**config.mk**
```make
export PLATFORM = asap7
export DESIGN_NAME = bus_read_arbiter
export DESIGN_NICKNAME = d
export VERILOG_FILES = /design/src/rtl/bus_read_arbiter.sv
export SDC_FILE = /design/constraint.sdc
export NUM_CORES = 1
export LEC_CHECK = 0
export BUFFER_PORTS_ARGS = -buffer_cell BUFx2_ASAP7_75t_R
export CELL_PAD_IN_SITES_DETAIL_PLACEMENT = 0
export CELL_PAD_IN_SITES_GLOBAL_PLACEMENT = 1
export CORE_MARGIN = 1.2
export CORE_UTILIZATION = 30
export CORNER = BC
export CTS_CLUSTER_SIZE = 25
export DETAILED_ROUTE_END_ITERATION = 7
export PLACE_DENSITY = 0.77
export SYNTH_ARGS = -nofsm -noshare
export SYNTH_HDL_FRONTEND = slang
export SYNTH_SLANG_ARGS = --single-unit
export TNS_END_PERCENT = 1
```
**constraint.sdc**
```tcl
# times in ps, capacitances in fF
create_clock -name xclk -period 289 [get_ports xclk]
set_input_delay 43.35 -clock xclk [delete_from_list [all_inputs] [get_ports xclk]]
set_output_delay 43.35 -clock xclk [all_outputs]
set_load 1 [all_outputs]
```
**src/rtl/bus_read_arbiter.sv**
```systemverilog
// bus_read_arbiter
// Registered read-data arbiter for the DSP external 16-bit bus. Each
// qualified read passes IDLE -> SETTLE -> DRIVE. At the end of SETTLE the
// block samples the source avail flags, picks one source, and latches its
// data. It then drives output_enable/db_drive for the top-level tri-state
// until read_qualified drops.
//
// Optional build macro: BUS_ARB_ROUND_ROBIN_EN
//   defined : rotating priority. The search starts just after the last
//             granted index, and grant_id holds its value on a miss.
//   absent  : fixed priority, lowest index wins, and a miss reports 7.
//
// state  | meaning
// -------+-----------------------------------------------------------
// IDLE   | bus released, waiting for read_qualified
// SETTLE | one cycle for sources to settle; sample/grant at its end
// DRIVE  | output_enable=1, latched data held until read ends

module bus_read_arbiter #(
  parameter int          N_SRC        = 8,
  parameter logic [15:0] DEFAULT_DATA = 16'h3333
) (
  input  logic                 xclk,
  input  logic                 reset,
  input  logic                 read_qualified,
  input  logic [N_SRC-1:0]     src_avail,
  input  logic [16*N_SRC-1:0]  src_data,
  input  logic                 cnt_clear,
  output logic                 output_enable,
  output logic [15:0]          db_drive,
  output logic [2:0]           grant_id,
  output logic [7:0]           collision_cnt,
  output logic [7:0]           miss_cnt
);

  typedef enum logic [1:0] {
    IDLE   = 2'd0,
    SETTLE = 2'd1,
    DRIVE  = 2'd2
  } state_t;

  localparam logic [N_SRC-1:0] AVAIL_ONE = N_SRC'(1);
  localparam logic [7:0]       CNT_MAX   = 8'hFF;

  state_t              state;
  state_t              state_nxt;
  logic                sample_en;

  logic                win_found;
  logic [2:0]          win_idx;
  logic [15:0]         win_data;
  logic                any_avail;
  logic                multi_avail;

  // State register; a low reset forces IDLE on the next edge, even mid-read.
  always_ff @(posedge xclk) begin
    if (!reset) begin
      state <= IDLE;
    end else begin
      state <= state_nxt;
    end
  end

  // Next-state and outputs. The grant is taken only on SETTLE -> DRIVE, so a
  // read abandoned during SETTLE leaves no trace.
  always_comb begin
    state_nxt     = state;
    sample_en     = 1'b0;
    output_enable = 1'b0;
    case (state)
      IDLE: begin
        if (read_qualified) begin
          state_nxt = SETTLE;
        end
      end
      SETTLE: begin
        if (read_qualified) begin
          state_nxt = DRIVE;
          sample_en = 1'b1;
        end else begin
          state_nxt = IDLE;
        end
      end
      DRIVE: begin
        output_enable = 1'b1;
        if (!read_qualified) begin
          state_nxt = IDLE;
        end
      end
      default: begin
        state_nxt = IDLE;
      end
    endcase
  end

  // Pick the winning source from the live avail flags.
  // Round-robin runs two passes: indices above the last grant first, then
  // wrap to the rest. This is a search starting at (last + 1) mod N_SRC,
  // done without a modulo.
  always_comb begin
    win_found = 1'b0;
    win_idx   = 3'd0;
    win_data  = DEFAULT_DATA;
`ifdef BUS_ARB_ROUND_ROBIN_EN
    for (int i = 0; i < N_SRC; i++) begin
      if (!win_found && src_avail[i] && (i > int'(grant_id))) begin
        win_found = 1'b1;
        win_idx   = 3'(i);
        win_data  = src_data[16*i +: 16];
      end
    end
    for (int i = 0; i < N_SRC; i++) begin
      if (!win_found && src_avail[i] && (i <= int'(grant_id))) begin
        win_found = 1'b1;
        win_idx   = 3'(i);
        win_data  = src_data[16*i +: 16];
      end
    end
`else
    for (int i = 0; i < N_SRC; i++) begin
      if (!win_found && src_avail[i]) begin
        win_found = 1'b1;
        win_idx   = 3'(i);
        win_data  = src_data[16*i +: 16];
      end
    end
`endif
  end

  // Contention detect. Clearing the lowest set bit leaves a non-zero value
  // only if at least two flags are set.
  always_comb begin
    any_avail   = |src_avail;
    multi_avail = |(src_avail & (src_avail - AVAIL_ONE));
  end

  // Latched read data and grant; both change only on SETTLE -> DRIVE, so they
  // stay constant through DRIVE whatever the sources do.
  always_ff @(posedge xclk) begin
    if (!reset) begin
      db_drive <= 16'h0000;
      grant_id <= 3'd0;
    end else if (sample_en) begin
      db_drive <= win_data;
      if (win_found) begin
        grant_id <= win_idx;
      end else begin
`ifdef BUS_ARB_ROUND_ROBIN_EN
        grant_id <= grant_id;
`else
        grant_id <= 3'd7;
`endif
      end
    end
  end

  // Diagnostic counters: saturating, and clear wins over a same-cycle increment.
  always_ff @(posedge xclk) begin
    if (!reset) begin
      collision_cnt <= 8'h00;
      miss_cnt      <= 8'h00;
    end else if (cnt_clear) begin
      collision_cnt <= 8'h00;
      miss_cnt      <= 8'h00;
    end else if (sample_en) begin
      if (multi_avail && (collision_cnt != CNT_MAX)) begin
        collision_cnt <= collision_cnt + 8'd1;
      end
      if (!any_avail && (miss_cnt != CNT_MAX)) begin
        miss_cnt <= miss_cnt + 8'd1;
      end
    end
  end

endmodule

```
==> reports/summary.txt, run 1 <==
Clk Latency, worst-skew pair -> 41 ps
synth warn -> 1
Reg2Reg Depth -> 5
Slew @ Worst Pin -> 95.3 ps
Slew HR -> 70.2%
routed wire length per instance -> 2.34 µm
I/O Buffers -> 175
Synth async-reset ratio -> 0%
Util after Layout -> 41.2%
worst r2r dst -> collision_cnt[2]
Synth top cells by count -> 64 x INVx1, 37 x DFFHQNx1, 28 x OA21x2
Starting Density -> 31.0%
Mapped Cells -> 371
P per Cell Area -> 7960 nW/µm²
Clock Sinks -> 37
Hold EP -> db_drive[13]
Clock Path Buffers -> 2
H-tree Lvls -> 2
Critical Path RT -> 323 ps
Pins Over Slew Limit -> 0
routed vias -> 4348
Area contributors post-synth -> DFFHQNx1 25%, OA21x2 6.7%, INVx1 6.6%
Num CTS Buffers -> 5
critical path type -> register to register
fmax -> 4.93 GHz
antenna cells -> 0
via/cell ratio -> 7.05
first-pass GRT wire length -> 2.13 mm
area of the multi-input gates -> 26.8 µm²
Max-Cap Viols -> 0
register area -> 10.8 µm²
die area -> 205 µm²
status -> completed
Synth top area share -> 25.3%
Rows -> 43
post-synthesis cell type count -> 32
routed wl M4 -> 171 µm
cell with the most instances after synthesis -> INVx1
depth of the worst hold-timing path -> 3
ys flop type -> DFFHQNx1
GPL Wtd Cong -> 0.585
core area -> 138 µm²
# setup viols final -> 0
M3 Wirelength -> 624 µm
CP max FO -> 12
Hold Crit Class -> input port to register
setup bufs post-CTS -> 0
Netlist Area Pre-Place -> 42.7 µm²
Static Leakage -> 34.3 nW
wire length after detailed routing -> 1.44 mm
post-route clock period utilization -> 70.2%
crit path launch type -> register
Post-CTS Resized -> 0
drt pass-1 iters -> 4
Die H -> 14.3 µm
r2r setup slk -> 86 ps
Synth Register Bits -> 37
largest net degree at the start of global routing -> 30
Fin. Hold Viols -> 0
M2 Routed Length -> 560 µm
HPWL after DPL -> 1.21 mm
# DRC -> 0
hold_sp -> src_data[93]
Clock Pin Slew Worst Setup and Hold Paths -> 17 ps
GRT overflow -> 0
share of post-route cells with drive strength above 1 -> 50.5%
reg2reg start -> collision_cnt[0]
Detail Route Antenna Nets -> 0
vias in the first global route -> 4075
Setup Skew -> 1.96 ps
syn_area_per_cell -> 0.115 µm²
Root Buffer Master -> BUFx4
setup_tns -> 0 ps
Die W -> 14.3 µm
Critical Path Sink Type -> register
Place WS -> 42.2 ps
# hold bufs at CTS -> 0
CTS tree -> done
VDD IR-drop max -> 2.21 mV
overall global routing resource usage -> 8.03%
Layout fillers -> 744
DR iter-0 viols -> 120
post-synth net total -> 511
fin crit period -> 203 ps
Layout area overhead -> 33.0%
final setup margin -> 86.3 ps
area leader, netlist -> DFFHQNx1
CP arrival -> 236 ps
I/O pin cnt -> 176
Seq/Total Area, Yosys -> 25.3%
unrepaired setup endpoints after global routing -> no
origin of the worst setup path -> collision_cnt[0]
nets@finish -> 670
routing by layer:
layer	track usage (%)	vias to the layer above	part of all wire, %
M1	-	1678	-
M2	17.6	2228	39
M3	14.7	343	43
M4	4.19	99	12
M5	2.93	0	5.8
M6	0	0	0
M7	0	-	0
through the flow:
stage               instances  cell area [µm²]  hold WS [ps]  power (mW)
floorplan                 371             42.7          35.2       0.283
global placement          609             56.0          36.2       0.339
detailed placement        609             56.0          36.5       0.340
CTS                       617             56.8          16.2       0.453
global route              617             56.8          15.8       0.464
finish                    617             56.8          16.5       0.452
sequential cells by signal, summed over array words and instances, names as in the netlist:
| name | flops |
|---|---|
| db_drive | 16 |
| collision_cnt | 8 |
| miss_cnt | 8 |
| grant_id | 3 |
| state | 2 |
cells by family (layout without fill, tap and decap cells):
kind of cell | count (synthesis) | in the layout | synth area share, %
simple gates | 101 | 101 | 22.6
buf+inv | 91 | 251 | 11.9
compound gates | 139 | 139 | 39.1
flops | 37 | 37 | 25.3
xor+xnor | 3 | 3 | 1.13
layout by cell type (no fill, tap or decap), drive strengths merged:
master	Yosys	layout
AO22	3	3
OR5	6	6
NAND2	13	13
AO222	10	10
BUF	27	187
OR2	6	6
AO21	21	21
INV	64	64
NOR2	13	13
AND5	1	1
AO221	14	14
AND4	2	2
OA31	4	4
AND2	15	15
XNOR2	3	3
OAI21	10	10
OA211	9	9
OR3	6	6
OA21	28	28
AOI21	17	17
AND3	25	25
AO32	22	22
NAND3	2	2
NOR3	1	1
OA22	1	1
OR4	11	11
DFFHQN	37	37
report_power, final:
group / total, mW / internal [mW] / switching [mW]
logic: 0.131 / 0.0716 / 0.0594
clock network: 0.119 / 0.0547 / 0.0643
registers: 0.202 / 0.200 / 0.00196
total: 0.452 / 0.326 / 0.126
worst max-delay path, cell delays in order (launching register included):
cell and delay (ps):
DFFHQNx1 48, OR5x1 37, OA211x2 25, OA31x2 35, NAND3x1 25, AND3x1 20
how the worst max path moves through the flow:
stage                            end  slack, ps  depth (start not counted)
floorplan                miss_cnt[5]         79                          7
global placement         db_drive[9]         46                          6
detailed placement       db_drive[9]         42                          6
CTS                      miss_cnt[7]         88                          5
global route        collision_cnt[2]         81                          5
finish              collision_cnt[2]         86                          5
cell type report:
type	count	share of cell area [%]
multi-input cells	243	47.3
repair buffers	179	23.1
flip-flops and latches	37	19.0
inverters	64	4.93
well taps	86	4.42
clock buffers	8	1.28
Power figures use the tool's default switching activity.
==> run 2, diff against run 1 <==
--- a/config.mk
+++ b/config.mk
@@ -13,7 +13,7 @@
 export CORNER = BC
 export CTS_CLUSTER_SIZE = 25
 export DETAILED_ROUTE_END_ITERATION = 7
-export PLACE_DENSITY = 0.77
+export PLACE_DENSITY = 0.8
 export SYNTH_ARGS = -nofsm -noshare
 export SYNTH_HDL_FRONTEND = slang
 export SYNTH_SLANG_ARGS = --single-unit
==> constraint.sdc (replaced) <==
# times in ps, capacitances in fF
create_clock -name xclk -period 180 [get_ports xclk]
set_input_delay 27 -clock xclk [delete_from_list [all_inputs] [get_ports xclk]]
set_output_delay 27 -clock xclk [all_outputs]
set_load 1 [all_outputs]
==> run 2 against run 1 <==
  * Clock-buffer cell count is 1 lower
  * Largest power group unchanged
  * Cell count up 9.6%
  * Fmax up 11%
  * Critical path type unchanged
  * Via count rose by 6.3%
  * The flow now finishes with violations (setup timing)
  * Design area grew 10%
  * Flip-flop and latch count unchanged
  * Critical endpoint is now collision_cnt[1]
==> reports/summary.txt, run 2 (same netlist as run 1, synthesis figures left out) <==
Reg2Reg Depth -> 6
CTS tree -> done
M3 global-route usage -> 14.9%
Post-CTS Resized -> 0
Buf+Inv Stages, Crit Path -> 1
CP arrival -> 218 ps
core area -> 138 µm²
placed insts -> 665
origin of the worst setup path -> collision_cnt[4]
wire length after detailed routing -> 1.45 mm
Place WS -> -25.3 ps
worst r2r dst -> collision_cnt[1]
Clock Sinks -> 37
Pwr Total -> 0.745 mW
P per Cell Area -> 11900 nW/µm²
failing checks -> setup timing
final setup margin -> -3.37 ps
unrepaired setup endpoints after global routing -> yes
antenna cells -> 0
Critical Path RT -> 215 ps
H-tree Lvls -> 2
# setup viols final -> 3
Top Usage Layer GRT -> M2
register area -> 10.8 µm²
area of the multi-input gates -> 27.0 µm²
status -> finished with violations
Max-Cap Viols -> 0
internal power -> 0.542 mW
Layout area overhead -> 46.3%
routed vias -> 4620
I/O Buffers -> 175
vias in the first global route -> 4391
drt pass-1 iters -> 4
hold_sp -> read_qualified
post-route clock period utilization -> 102%
Layout fillers -> 733
Worst path depth -> 6
Starting Density -> 31.0%
Static Leakage -> 41.4 nW
Die H -> 14.3 µm
crit path launch type -> register
Sw Share -> 27.2%
M2 GRT Util -> 17.8%
largest register by flop count -> db_drive
Slew @ Worst Pin -> 52.5 ps
Root Buffer Master -> BUFx4
GRT overflow -> 0
Hold Crit Class -> input port to register
# DRC -> 0
setup_tns -> -4.13 ps
fmax -> 5.45 GHz
I/O pin cnt -> 176
CP max FO -> 5
M4 Use GR -> 4.36%
crit-path leading delay family -> simple AND/OR/NAND/NOR gates
post-route cell area -> 62.5 µm²
overall global routing resource usage -> 8.25%
first-pass GRT wire length -> 2.19 mm
largest registers -> db_drive (16), collision_cnt (8), miss_cnt (8)
flip-flop count of the largest register after layout -> 16
sequential share of power -> 43.5%
via/cell ratio -> 6.83
Clock Pin Slew Worst Setup and Hold Paths -> 16 ps
Clk Latency, worst-skew pair -> 41 ps
nets@finish -> 730
Critical Path Sink Type -> register
Setup Skew -> 2.08 ps
CP Capture Point -> collision_cnt[1]
Num CTS Buffers -> 5
critical path type -> register to register
fin crit period -> 183 ps
GPL Wtd Cong -> 0.565
Pins Over Slew Limit -> 0
Crit path largest cell delay -> 40 ps
share of post-route cells with drive strength above 1 -> 55.4%
Clock Path Buffers -> 2
clock network power share -> 25.0%
Die W -> 14.3 µm
r2r setup slk -> -3 ps
largest net degree at the start of global routing -> 21
reg2reg start -> collision_cnt[4]
Detail Route Antenna Nets -> 0
switching power -> 0.203 mW
commonest non-fill, non-tap cells in the layout -> 179 x BUFx2, 64 x INVx1, 53 x BUFx3
CP max-delay cell -> DFFHQNx1
HPWL after DPL -> 1.24 mm
leading cell type in the layout, fill and taps excluded -> BUFx2
Util after Layout -> 45.3%
CP Cell Sequence -> OR5x1 > OA211x2 > OA31x2 > BUFx6f > NAND2x1 > AND3x1
Area after DPL -> 61.3 µm²
routed wire length per instance -> 2.15 µm
Rows -> 43
Hold Slack -> 8.53 ps
Slew HR -> 83.6%
final cell count without fillers -> 676
Comb pwr share -> 31.5%
VDD IR-drop max -> 4.27 mV
DR iter-0 viols -> 106
die area -> 205 µm²
Fin. Hold Viols -> 0
setup bufs post-CTS -> 0
## run 2: timing repair
| action | 4_1_cts | 5_1_grt |
|---|---|---|
| endpoints found under the hold margin | 3 | 0 |
| cloned | 1 | 0 |
| endpoints found under the setup margin | 6 | 5 |
| hold buffers | 3 | 0 |
| pin swaps | 1 | 2 |
## run 2: layer usage
layer | wire length (µm) | vias to the layer above
M7 | 0 | -
M6 | 0 | 0
M5 | 99 | 0
M4 | 188 | 111
M3 | 621 | 365
M2 | 543 | 2344
M1 | - | 1800
## run 2: cell type report
cell class	count	share of cell area, %
clock buffers	7	1.12
inverters	64	4.48
multi-input cells	244	43.3
flip-flops and latches	37	17.3
well taps	86	4.01
repair buffers	238	29.8
## run 2: power groups by stage
stage / Sequential (mW) / Clock (mW) / Combinational [mW]
final: 0.324 / 0.187 / 0.235
after global routing: 0.324 / 0.197 / 0.244
after CTS: 0.324 / 0.188 / 0.234
after detailed placement: 0.335 / 0 / 0.231
after global placement: 0.335 / 0 / 0.230
after floorplan: 0.335 / 0 / 0.121
## run 2: how the worst min path moves through the flow
| stage | cells after the start | end | slack, ps |
|---|---|---|---|
| 2_1_floorplan | 2 | db_drive[13] | 32 |
| 3_3_place_gp | 1 | state[0] | 36 |
| 3_5_place_dp | 1 | state[0] | 37 |
| 4_1_cts | 2 | state[1] | 8 |
| 5_1_grt | 2 | state[1] | 7 |
| 6_report | 2 | state[1] | 9 |
